File: src/rtl/seg_scan_ctrl.sv
// Eight-digit multiplexed seven-segment scanner with tear-free, frame-aligned value updates.
// Latency: SEG/NA are registered one cycle behind the digit index; staged values appear at the next frame wrap.
// Backpressure: Load is accepted only while Busy=0; requests made while Busy=1 are dropped.
// Optional: define SEG_SCAN_LEADING_ZERO_BLANK_EN to blank digits above the most-significant nonzero nibble.
module seg_scan_ctrl #(
    parameter int ReloadValue = 200000,
    parameter int NrOfBits    = 24
) (
    input  logic        FPGA_GlobalClock,
    input  logic        RST_N,
    input  logic        En,
    input  logic [31:0] Value,
    input  logic [7:0]  DotMask,
    input  logic        Load,
    output logic        Busy,
    output logic        Done,
    output logic [7:0]  SEG,
    output logic [7:0]  NA
);

    localparam logic [NrOfBits-1:0] LastCount = NrOfBits'(ReloadValue - 1);

    logic [NrOfBits-1:0] presc;
    logic [2:0]          digit;
    logic [31:0]         disp;
    logic [31:0]         stage;
    logic                tick;
    logic                frame_end;
    logic [3:0]          nibble;
    logic [6:0]          seg7;
    logic                blank;

    // A tick ends each digit slot; the tick out of digit 7 is the frame boundary.
    assign tick      = En && (presc == LastCount);
    assign frame_end = tick && (digit == 3'd7);

    // Prescaler: counts slot clocks, frozen while the display is disabled.
    always_ff @(posedge FPGA_GlobalClock) begin
        if (!RST_N) begin
            presc <= '0;
        end else if (En) begin
            presc <= tick ? '0 : presc + NrOfBits'(1);
        end
    end

    // Digit index: advances once per slot, wrapping 7 -> 0.
    always_ff @(posedge FPGA_GlobalClock) begin
        if (!RST_N) begin
            digit <= '0;
        end else if (tick) begin
            digit <= digit + 3'd1;
        end
    end

    // Update handshake: stage on an accepted Load, publish only at a frame boundary.
    // A Load accepted on a boundary cycle finds Busy=0, so it waits for the following wrap.
    always_ff @(posedge FPGA_GlobalClock) begin
        if (!RST_N) begin
            stage <= '0;
            disp  <= '0;
            Busy  <= 1'b0;
            Done  <= 1'b0;
        end else begin
            Done <= 1'b0;
            if (!Busy) begin
                if (Load) begin
                    stage <= Value;
                    Busy  <= 1'b1;
                end
            end else if (frame_end) begin
                disp <= stage;
                Busy <= 1'b0;
                Done <= 1'b1;
            end
        end
    end

    // Select the nibble for the digit currently being scanned.
    always_comb begin
        nibble = disp[{digit, 2'b00} +: 4];
    end

    // Active-low hex decode, bit0 = a .. bit6 = g.
    always_comb begin
        seg7 = 7'h7F;
        case (nibble)
            4'h0: seg7 = 7'h40;
            4'h1: seg7 = 7'h79;
            4'h2: seg7 = 7'h24;
            4'h3: seg7 = 7'h30;
            4'h4: seg7 = 7'h19;
            4'h5: seg7 = 7'h12;
            4'h6: seg7 = 7'h02;
            4'h7: seg7 = 7'h78;
            4'h8: seg7 = 7'h00;
            4'h9: seg7 = 7'h10;
            4'hA: seg7 = 7'h08;
            4'hB: seg7 = 7'h03;
            4'hC: seg7 = 7'h46;
            4'hD: seg7 = 7'h21;
            4'hE: seg7 = 7'h06;
            4'hF: seg7 = 7'h0E;
            default: seg7 = 7'h7F;
        endcase
    end

`ifdef SEG_SCAN_LEADING_ZERO_BLANK_EN
    logic [2:0] msd;

    // Find the most-significant nonzero nibble; digit 0 is always shown.
    always_comb begin
        msd = 3'd0;
        for (int k = 1; k < 8; k++) begin
            if (disp[k*4 +: 4] != 4'h0) begin
                msd = 3'(k);
            end
        end
        blank = (digit > msd);
    end
`else
    // Every digit is decoded.
    always_comb begin
        blank = 1'b0;
    end
`endif

    // Registered drivers: dark while disabled, otherwise one anode low with its decoded pattern.
    always_ff @(posedge FPGA_GlobalClock) begin
        if (!RST_N) begin
            NA  <= 8'hFF;
            SEG <= 8'hFF;
        end else if (!En) begin
            NA  <= 8'hFF;
            SEG <= 8'hFF;
        end else begin
            NA  <= ~(8'h01 << digit);
            SEG <= blank ? 8'hFF : {~DotMask[digit], seg7};
        end
    end

endmodule

File: config.mk
export PLATFORM = asap7
export DESIGN_NAME = seg_scan_ctrl
export DESIGN_NICKNAME = d
export VERILOG_FILES = /design/src/rtl/seg_scan_ctrl.sv
export SDC_FILE = /design/constraint.sdc
export NUM_CORES = 1
export LEC_CHECK = 0
export BUFFER_PORTS_ARGS = -buffer_cell BUFx2_ASAP7_75t_R
export CAP_MARGIN = 20
export CORE_MARGIN = 2
export CORE_UTILIZATION = 53
export CORNER = TC
export CTS_CLUSTER_SIZE = 8
export DETAILED_ROUTE_END_ITERATION = 10
export HOLD_SLACK_MARGIN = 2.0
export PLACE_DENSITY = 0.85
export SYNTH_ARGS = -nofsm -noshare
export SYNTH_HDL_FRONTEND = slang
export SYNTH_SLANG_ARGS = --single-unit
File: constraint.sdc
# times in ps, capacitances in fF
create_clock -name FPGA_GlobalClock -period 350 [get_ports FPGA_GlobalClock]
set_input_delay 35 -clock FPGA_GlobalClock [delete_from_list [all_inputs] [get_ports FPGA_GlobalClock]]
set_output_delay 35 -clock FPGA_GlobalClock [all_outputs]
set_load 2 [all_outputs]
=== Yosys cells after proc, flatten, opt, wreduce, memory -nomap -nowiden ===
Memory sizes are Yosys's and may differ from the RTL's. A register that Yosys moved wholly into a read port is not among the register bits.
Cells that the tools add are included.

* Output and inout bits: 18
* Logic and storage cells: 33
* Input bits: 44
* Bits in read-only memories: 112
* Flip-flop bits (word level): 109
* Memories kept: 1

* Reduce and logical (&&, ||, !) cells: 7
* Shift operators: 2
* Add/subtract/negate cells: 2
* Bitwise logic cells: 3
* Equal/unequal tests: 2
* $lt $le $gt $ge: 1
* Multiplexer cells: 7

{| class="wikitable"
|+ Memories
! name !! depth !! width !! read ports !! clocked after memory_dff !! wr ports !! line !! text
|-
| (name not given) || 16 || 7 || 1 || 1 || 0 || 86 || <nowiki>case (nibble)</nowiki>
|}

{| class="wikitable"
|+ Operator list
! kind !! count
|-
| 32-bit by 6-bit variable part select with 4-bit output || 1
|-
| 24-bit by 1-bit adder with 24-bit output (second input constant) || 1
|-
| 24-bit by 18-bit equality test with 1-bit output (second input constant) || 1
|-
| 24-bit 2-to-1 mux || 1
|-
| 8-bit NOT || 1
|-
| 2-bit AND reduction || 4
|-
| 1-bit by 3-bit left shift with 8-bit output (first input constant) || 1
|-
| 1-bit 2-to-1 mux || 5
|-
| 3-bit by 4-bit < comparator with 1-bit output (second input constant) || 1
|-
| 3-bit by 1-bit adder with 3-bit output (second input constant) || 1
|-
| 1-bit binary-select mux with 3-bit select || 1
|-
| 3-bit equality test (second input constant) || 1
|-
| 1-bit logical AND || 2
|-
| 1-bit NOT || 2
|-
| 1-bit zero test || 1
|}

=== Longest topological paths before layout ===
Gate-level depths: netlist (run 1).

* Word-level depth: 5
* Gate-level depth with buffers: 9
* Mapped depth without buffers: 7

=== Worst setup path before layout (run 1) ===
Ideal clock, no wire load.

* Path type: register -> register
* Start: reg presc[2]
* End: reg disp[18]
* Slack: -50.8 ps
* Required time: 329.9 ps
* Stages on the path, launching flop included: 10
* Period minus slack after synthesis: 400.8 ps
* Data arrival time: 380.7 ps
* Cell sequence: DFFHQNx1 -> OR4x1 -> OR4x1 -> BUFx3 -> OR5x1 -> OR5x1 -> BUFx6f -> BUFx6f -> NAND2x1 -> OA211x2

* Word-level cells in the longest chain between the ends: 4

{| class="wikitable"
|+ RTL lines
! element !! line !! text
|-
| start: declaration || 23 || <nowiki>logic [NrOfBits-1:0] presc;</nowiki>
|-
| start signal: assignment || 42 || <nowiki>presc <= tick ? '0 : presc + NrOfBits'(1);</nowiki>
|-
| 24-bit by 18-bit equality test with 1-bit output || 34 || <nowiki>assign tick = En && (presc == LastCount);</nowiki>
|-
| 1-bit logical AND || 34 ||
|-
| 1-bit logical AND || 35 || <nowiki>assign frame_end = tick && (digit == 3'd7);</nowiki>
|-
| 2-bit AND reduction (no line) || - ||
|-
| end signal: assignment || 71 || <nowiki>disp <= stage;</nowiki>
|-
| end: declaration || 25 || <nowiki>logic [31:0] disp;</nowiki>
|}

Every way passes these cells.
A chain may end at the register's enable or synchronous reset.

=== Worst setup path after layout (run 1) ===
* Start: reg presc[3]
* End: reg disp[14]

Same word-level chain as after synthesis.

==> metrics, run 1 <==
Tot Pwr 0.000690 W; Worst Setup Start Kind register; CP Class reg -> reg; Clock Sink Count 109; ratio of final minimum period to clock period 106%; syn nets 573; Synth top area share 45.0%; DRT iter0 DRCs 192; Post-Synthesis Cells 529; crit path cell chain OR4x1 -> OR4x1 -> OR5x1 -> OR5x2 -> BUFx6f -> BUFx6f -> OA211x2; synth unique cells 29; Critical-path top delay cell OR5x2; Leak 84.5 nW; Initial Utilization 54.5%; Pins Over Slew Limit 0; overall global routing resource usage 6.39%; Max-Cap Viols 0; TritonCTS clock tree built; CP top delay family simple AND/OR/NAND/NOR gates; Die H 15.5 um; PD cells 8180 nW/um^2; Synth Cell Area 70.7 um^2; RSZ-0062 raised after global routing yes; NetSw 0.000153 W; Residual DRC 0; Final min period 371 ps; Worst Path Arrival 435 ps; Root Buffer BUFx4; combinational share of power 8.1%; drt total wl 1290 um; core box area 130 um^2; crit end category register; H-tree levels 3; io pins 62; critical path buffer and inverter count 2; final worst slack -21.1 ps; Sw Share 22.2%; Die ar. 242 um^2; area leader, netlist DFFHQNx1; Internal 0.000537 W; CTS buffer count 9; share of cells above drive strength 1 44.8%; Die W 15.5 um; hold_ws 11.0 ps; Nets 688; hpwl dp 933 um; highest clock rate 2.70 GHz; RD Place Congestion 0.574; Setup TNS Final -596 ps; sequential element share of the synthesized area 45.0%; Synth Warn # 2; violated checks setup timing; Final Skew 5.76 ps; CP max stage delay 73 ps; Overflow after GRT 0; maximum VDD drop 0.00373 V; first-pass GRT wire length 2100 um; post-placement setup slack -18.1 ps; Worst Tran Pin Value 158 ps; vias in the first global route 4697; syn_area_per_cell 0.134 um^2; Fin. Hold Viols 0; Pre-Repair DR Iteration Count 5; run status finished with violations; synthesized flop and latch total 109; Via density 6.76; # rows 42; Via Count 4957; WL per Instance 1.76 um; critical path peak fanout 12; worst-skew pair later-pin latency 68 ps; Seq pwr share 55.8%; Area contributors post-synth DFFHQNx1, OA211x2, NAND2x1; P&R area growth vs syn 19.3%; largest net degree at the start of global routing 65; clock buffer depth 2; hold crit path type in -> reg; # port buffers 61; WP data required 414 ps; Clk pin slew, worst setup/hold paths 32 ps; Ant. Diodes 0; max_slew headroom 50.6%; post-route ant nets 0; setup violators final 39; clock share of power 36.1%
-- layout by cell type, fill, tap and decap left out, types with 6 or more instances in the layout --
cell type,n
DFFHQNx1,109
BUFx2,94
NAND2x1,85
OA211x2,71
INVx1,63
AND2x2,38
BUFx3,33
OR3x1,16
AO21x1,15
XOR2x2,14
AND3x1,13
OR5x1,12
OR4x1,12
AND4x1,10
BUFx4,10
BUFx6f,7
OR2x2,6
-- synth_stat cells (all sizes together) --
library cell,count
AND2,38
AND3,13
AND4,10
AND5,1
AO21,15
AO221,4
AO32,1
AO33,1
AOI21,3
AOI211,3
AOI22,3
AOI221,1
BUF,34
DFFHQN,109
INV,63
MAJ,1
NAND2,85
NOR2,4
OA21,1
OA211,71
OAI21,3
OR2,6
OR3,16
OR4,12
OR5,13
XNOR2,4
XOR2,14
-- final cells by class --
class | count | area, um^2
fillers | 602 | 45.5
inverters | 63 | 2.76
repair buffers | 138 | 11.4
clock buffers | 14 | 2.23
well taps | 84 | 2.45
multi-input cells | 323 | 33.5
clock inverters | 2 | 0.175
flip-flops and latches | 109 | 31.8
-- power groups by stage --
stage	registers (W)	logic, W	clock network [W]
floorplan	0.000400	0.0000356	0
global placement	0.000401	0.0000485	0
detailed placement	0.000401	0.0000492	0
CTS	0.000385	0.0000556	0.000252
global route	0.000386	0.0000587	0.000262
finish	0.000385	0.0000556	0.000249
-- flip-flops by register name (all words and copies together) (netlist names) --
signal and cells:
stage 32, disp 32, NA 8, presc 24, Busy 1, SEG 8, digit 3, Done 1
-- routing by layer --
| layer | wire, um | share of wire (%) | up-vias | global-route usage (%) |
|---|---|---|---|---|
| M3 | 615 | 48 | 225 | 12.6 |
| M4 | 93 | 7.2 | 45 | 2.73 |
| M5 | 48 | 3.7 | 0 | 2.02 |
| M2 | 534 | 41 | 2650 | 13.9 |
| M1 | - | - | 2037 | - |
| M6 | 0 | 0 | 0 | 0 |
| M7 | 0 | 0 | - | 0 |
-- kinds of logic (layout without fill, tap and decap cells) --
logic type	after synthesis	count (layout)	share of synthesized area [%]
and+or+nand+nor	198	198	25.5
adders and majority gates	1	1	0.186
xor gates and xnor gates	18	18	4.08
AOI/OAI and AO/OA	106	106	17.6
buffers and inverters	97	217	7.69
DFF	109	109	45.0
-- worst paths after layout --
path	from	to	slack [ps]	cells past startpoint
worst max-delay path	presc[3]	disp[14]	-21	7
worst min-delay path	Value[30]	stage[30]	11	3
worst max register to register	presc[3]	disp[14]	-21	7
worst min register to register	presc[5]	presc[5]	72	2
-- stage by stage --
stage / area (um^2) / util [%] / instances
global route: 84.3 / 65.0 / 733
global placement: 78.6 / 60.5 / 677
CTS: 83.8 / 64.6 / 730
finish: 84.3 / 65.0 / 733
detailed placement: 78.6 / 60.5 / 677
floorplan: 70.8 / - / 529
-- worst register-to-register path: cells and delay by family, from the launching register on --
family | cells | stage delay (ps)
AO/OA/AOI/OAI | 1 | 30
buffers and inverters | 2 | 60
flip-flops | 1 | 58
AND/OR/NAND/NOR | 4 | 220
-- repair_timing --
item | 4_1_cts | 5_1_grt
hold endpoints to repair | 33 | 0
endpoints found under the setup margin | 33 | 42
setup buffers | 3 | 2
cloned | 1 | 1
hold buffers | 33 | 0
pin swaps | 10 | 12
resized for setup | 4 | 5
Note: power is estimated with default switching activity, not from simulation.
==> run 2: changes to the inputs <==
--- a/config.mk
+++ b/config.mk
@@ -8,12 +8,13 @@
 export BUFFER_PORTS_ARGS = -buffer_cell BUFx2_ASAP7_75t_R
 export CAP_MARGIN = 20
 export CORE_MARGIN = 2
-export CORE_UTILIZATION = 53
+export CORE_UTILIZATION = 30
 export CORNER = TC
 export CTS_CLUSTER_SIZE = 8
 export DETAILED_ROUTE_END_ITERATION = 10
 export HOLD_SLACK_MARGIN = 2.0
-export PLACE_DENSITY = 0.85
+export PLACE_DENSITY = 0.57
+export SKIP_CTS_REPAIR_TIMING = 1
 export SYNTH_ARGS = -nofsm -noshare
 export SYNTH_HDL_FRONTEND = slang
 export SYNTH_SLANG_ARGS = --single-unit
==> metrics, run 2 (same netlist as run 1, synthesis figures left out) <==
max_slew headroom 53.3% (+2.7 points); Via Count 4795 (-3.3%); RD Place Congestion 0.536 (-6.8%); Leak 84.1 nW (-0.49%); Residual DRC 0 (unchanged); Pins Over Slew Limit 0 (unchanged); ratio of final minimum period to clock period 104% (-2.3 points); PD cells 7990 nW/um^2 (-2.3%); P&R area growth vs syn 20.4%; Worst Path Arrival 421 ps (-14 ps); TritonCTS clock tree built; Nets 689 (+0.15%); Clock Sink Count 109 (unchanged); io pins 62 (unchanged); final worst slack -13.0 ps (+8.05 ps); critical path peak fanout 3 (-9); clock buffer depth 2 (unchanged); CP Class reg -> reg; Routed M3 length 610 um (-0.81%); hold crit path type in -> reg; violated checks setup timing; # port buffers 61 (unchanged); DP Area 79.3 um^2 (+0.97%); Root Buffer BUFx4; Die ar. 374 um^2 (+55%); Worst Setup Start Kind register; Ant. Diodes 0 (unchanged); M4 WL 93 um (unchanged); crit end category register; hold_ws 9.07 ps (-1.95 ps); Pre-Repair DR Iteration Count 4 (-1); M2 Wirelength 601 um (+13%); share of cells above drive strength 1 44.8% (-0.069 points); Final min period 363 ps (-8.05 ps); overall global routing resource usage 4.42% (-2.0 points); Die W 19.4 um (+24%); setup violators final 35 (-10%); vias in the first global route 4512 (-3.9%); most common cell after layout, fill and taps aside DFFHQNx1; WP data required 408 ps (-6 ps); highest clock rate 2.75 GHz (+2.2%); filler cell count 1123 (+87%); Overflow after GRT 0 (unchanged); fin area 85.1 um^2 (+0.90%); worst-skew pair later-pin latency 70 ps (+2 ps); Initial Utilization 30.6% (-24 points); first-pass GRT wire length 2170 um (+2.9%); H-tree levels 3 (unchanged); Max-Cap Viols 0 (unchanged); hpwl dp 999 um (+7.1%); Via density 6.29 (-6.9%); Fin. Hold Viols 0 (unchanged); most frequent cells in the layout DFFHQNx1, BUFx2, NAND2x1, OA211x2, INVx1; run status finished with violations; Max Used Layer M5; drt total wl 1360 um (+5.6%); post-route ant nets 0 (unchanged); Top Registers disp (32), stage (32), presc (24); WL per Instance 1.79 um (+1.6%); CTS buffer count 9 (unchanged); maximum VDD drop 0.00248 V (-34%); Die H 19.4 um (+24%); Clk pin slew, worst setup/hold paths 35 ps (+2 ps); DRT iter0 DRCs 149 (-22%); core box area 231 um^2 (+78%); largest net degree at the start of global routing 65 (unchanged); Worst Tran Pin Value 149 ps (-8.78 ps); # rows 56 (+33%); Final Skew 7.80 ps (+2.04 ps); RSZ-0062 raised after global routing yes
==> run 2: changes by cell type in the layout (fill, tap and decap cells not counted), sizes merged <==
cell / before / now
INV: 65 / 66
CKINVDC: 0 / 1
BUF: 152 / 151
==> run 2: cell type report <==
class	instances	area (um^2)	share of cell area, %
multi-input cells	323	33.5	39.3
flip-flops and latches	109	31.8	37.4
inverters	63	2.76	3.24
well taps	112	3.27	3.84
repair buffers	139	11.4	13.4
clock buffers	12	1.76	2.07
clock inverters	4	0.671	0.788
==> run 2: path summary, 6_finish.rpt <==
| path | from | to | slack (ps) | depth (start not counted) |
|---|---|---|---|---|
| setup / recovery | presc[2] | presc[23] | -13 | 7 |
| hold / removal | Value[17] | stage[17] | 9 | 3 |
| setup reg to reg | presc[2] | presc[23] | -13 | 7 |
| hold reg to reg | presc[5] | presc[5] | 73 | 2 |
==> run 2: through the flow <==
step | util, % | std cells | setup TNS (ps) | power (W) | setup slack (ps)
floorplan | - | 529 | -1084 | 0.000436 | -37.0
global placement | 34.3 | 707 | -300 | 0.000450 | -15.0
detailed placement | 34.3 | 707 | -409 | 0.000450 | -19.1
CTS | 35.4 | 723 | -545 | 0.000679 | -22.1
global route | 36.8 | 762 | -498 | 0.000700 | -20.8
finish | 36.8 | 762 | -138 | 0.000680 | -13.0
==> run 2: per-layer routing <==
metal | track usage, % | vias up
M6 | 0 | 0
M4 | 1.52 | 42
M3 | 7.88 | 160
M2 | 10.4 | 2554
M1 | - | 2039
M7 | 0 | -
M5 | 1.95 | 0
==> run 2: power by group <==
part / internal (W) / switching [W] / total, W
registers: 0.000377 / 0.00000727 / 0.000385
clock network: 0.000108 / 0.000132 / 0.000240
logic: 0.0000303 / 0.0000248 / 0.0000551
==> run 2: critical path: stages (launching register included) <==
cell and delay [ps]:
DFFHQNx1 64, OR4x1 45, OR4x1 44, OR5x1 48, OR5x1 45, OR5x1 51
XOR2x2 35, AND2x2 19
==> run 3: changes to the inputs <==
--- a/config.mk
+++ b/config.mk
@@ -5,6 +5,7 @@
 export SDC_FILE = /design/constraint.sdc
 export NUM_CORES = 1
 export LEC_CHECK = 0
+export ABC_AREA = 1
 export BUFFER_PORTS_ARGS = -buffer_cell BUFx2_ASAP7_75t_R
 export CAP_MARGIN = 20
 export CORE_MARGIN = 2
==> metrics, run 3 <==
most instantiated cells after synthesis DFFHQNx1, INVx1, NAND2x1; ys async rst share 0% (unchanged); H-tree levels 3 (unchanged); critical path buffer and inverter count 3 (+3); # port buffers 61 (unchanged); Die H 21.2 um (+9.4%); Pre-Repair DR Iteration Count 3 (-1); # rows 63 (+13%); sequential element share of the synthesized area 35.9% (-9.0 points); largest net degree at the start of global routing 42 (-35%); vias in the first global route 5169 (+15%); M4 WL 122 um (+31%); Setup TNS Final 0 ps (+138 ps); area leader, netlist DFFHQNx1; critical path peak fanout 41 (+38); WL per Instance 1.77 um (-0.97%); TritonCTS clock tree built; Ant. Diodes 0 (unchanged); ratio of final minimum period to clock period 92.2% (-11 points); core box area 291 um^2 (+26%); Via Count 5633 (+17%); crit end category register; CP top delay family buffers and inverters; Final Skew 7.60 ps (-0.196 ps); overall global routing resource usage 4.51% (+0.094 points); most common cell after layout, fill and taps aside BUFx2; Synth Warn # 2 (unchanged); post-placement setup slack 46.0 ps (+65.0 ps); Synth top area share 35.9% (-9.0 points); CP Class reg -> reg; Critical-path top delay cell DFFHQNx1; Routed M3 length 691 um (+13%); post-route ant nets 0 (unchanged); max_slew headroom 60.5% (+7.2 points); M2 Wirelength 793 um (+32%); maximum VDD drop 0.00178 V (-28%); Die W 21.2 um (+9.4%); first-pass GRT wire length 2680 um (+24%); Root Buffer BUFx4; prevailing post-synth register cell DFFHQNx1; Worst Setup Start Kind register; share of cells above drive strength 1 29.3% (-15 points); Via density 6.08 (-3.4%); io pins 62 (unchanged); highest clock rate 3.10 GHz (+12%); CP max stage delay 78 ps (+14 ps); Nets 840 (+22%); Clock Sink Count 109 (unchanged); RD Place Congestion 0.547 (+2.2%); run status finished, final reports clean; Residual DRC 0 (unchanged); hpwl dp 1240 um (+24%); syn nets 738 (+29%); P&R area growth vs syn 13.8%; most frequent cells in the layout BUFx2, DFFHQNx1, INVx1, NAND2x1, AOI21x1; Clk pin slew, worst setup/hold paths 37 ps (+2 ps); setup violators final 0 (-100%); worst-skew pair later-pin latency 72 ps (+2 ps); Initial Utilization 30.4% (-0.22 points); Fin. Hold Viols 0 (unchanged); WP data required 405 ps (-2 ps); clock buffer depth 2 (unchanged); most frequent cell after synthesis DFFHQNx1; Synth Cell Area 88.5 um^2 (+25%); Overflow after GRT 0 (unchanged); Max Used Layer M5; synth unique cells 35 (+21%); Worst Tran Pin Value 126 ps (-23.0 ps); syn_area_per_cell 0.127 um^2 (-4.6%); drt total wl 1640 um (+20%); Pins Over Slew Limit 0 (unchanged); Area contributors post-synth DFFHQNx1, AOI21x1, NAND3x1; Top Registers disp (32), stage (32), presc (24); PD cells 7020 nW/um^2 (-12%); Final min period 323 ps (-40.2 ps); synthesized flop and latch total 109 (unchanged); hold crit path type in -> reg; Die ar. 448 um^2 (+20%); Max-Cap Viols 0 (unchanged); Worst Path Arrival 378 ps (-43 ps); Leak 86.1 nW (+2.4%); DRT iter0 DRCs 124 (-17%); final worst slack 27.2 ps (+40.2 ps); Post-Synthesis Cells 694 (+31%); RSZ-0062 raised after global routing no; CTS buffer count 9 (unchanged); crit path cell chain BUFx6f -> NOR2x2 -> AND2x2 -> INVx2 -> NOR3x2 -> BUFx10 -> AO21x1 -> AOI21x1
-- run 3: cells by family (layout without fill, tap and decap cells) --
logic type,count (synthesis),count (layout),synth area share [%]
compound gates,184,184,23.1
xor+xnor,5,5,0.907
buf+inv,150,257,10.9
flops,109,109,35.9
simple gates,246,246,29.2
-- run 3: power breakdown --
group / switching [W] / internal, W / total [W]
registers: 0.00000773 / 0.000378 / 0.000386
logic: 0.0000425 / 0.0000360 / 0.0000786
clock network: 0.000151 / 0.0000912 / 0.000242
total: 0.000201 / 0.000505 / 0.000706
-- run 3: tightest hold or removal path, stage by stage --
cell     delay [ps]
BUFx2            15
INVx1            16
NAND2x1          18
AOI21x1          10
-- run 3: final cells by class --
type	count	area [um^2]
clock buffer	10	1.36
clock inverter	6	1.59
fill	1418	191
inverter	111	5.06
multi-input combinational	435	47.0
sequential	109	31.8
tap	126	3.67
timing repair buffer	130	10.1
-- run 3: worst paths after layout --
check / from / to / slack [ps] / cells after the start
hold reg to reg: disp[31] / disp[31] / 65 / 2
hold / removal: En / presc[18] / 6 / 4
setup / recovery: digit[0] / disp[7] / 27 / 8
setup reg to reg: digit[0] / disp[7] / 27 / 8
-- run 3: per-layer routing --
layer	GRT usage, %	up-vias
M5	1.33	0
M2	11.6	2953
M6	0	0
M7	0	-
M3	7.46	186
M1	-	2462
M4	1.81	32
-- run 3: metrics by stage --
stage	area, um^2	power (W)	utilization (%)	instances	hold WS (ps)
floorplan	88.5	0.000457	-	694	54.4
detailed placement	93.8	0.000472	32.2	858	66.3
CTS	96.8	0.000703	33.2	874	-14.0
global route	101	0.000729	34.6	927	1.76
global placement	93.8	0.000472	32.2	858	65.9
finish	101	0.000706	34.6	927	6.42
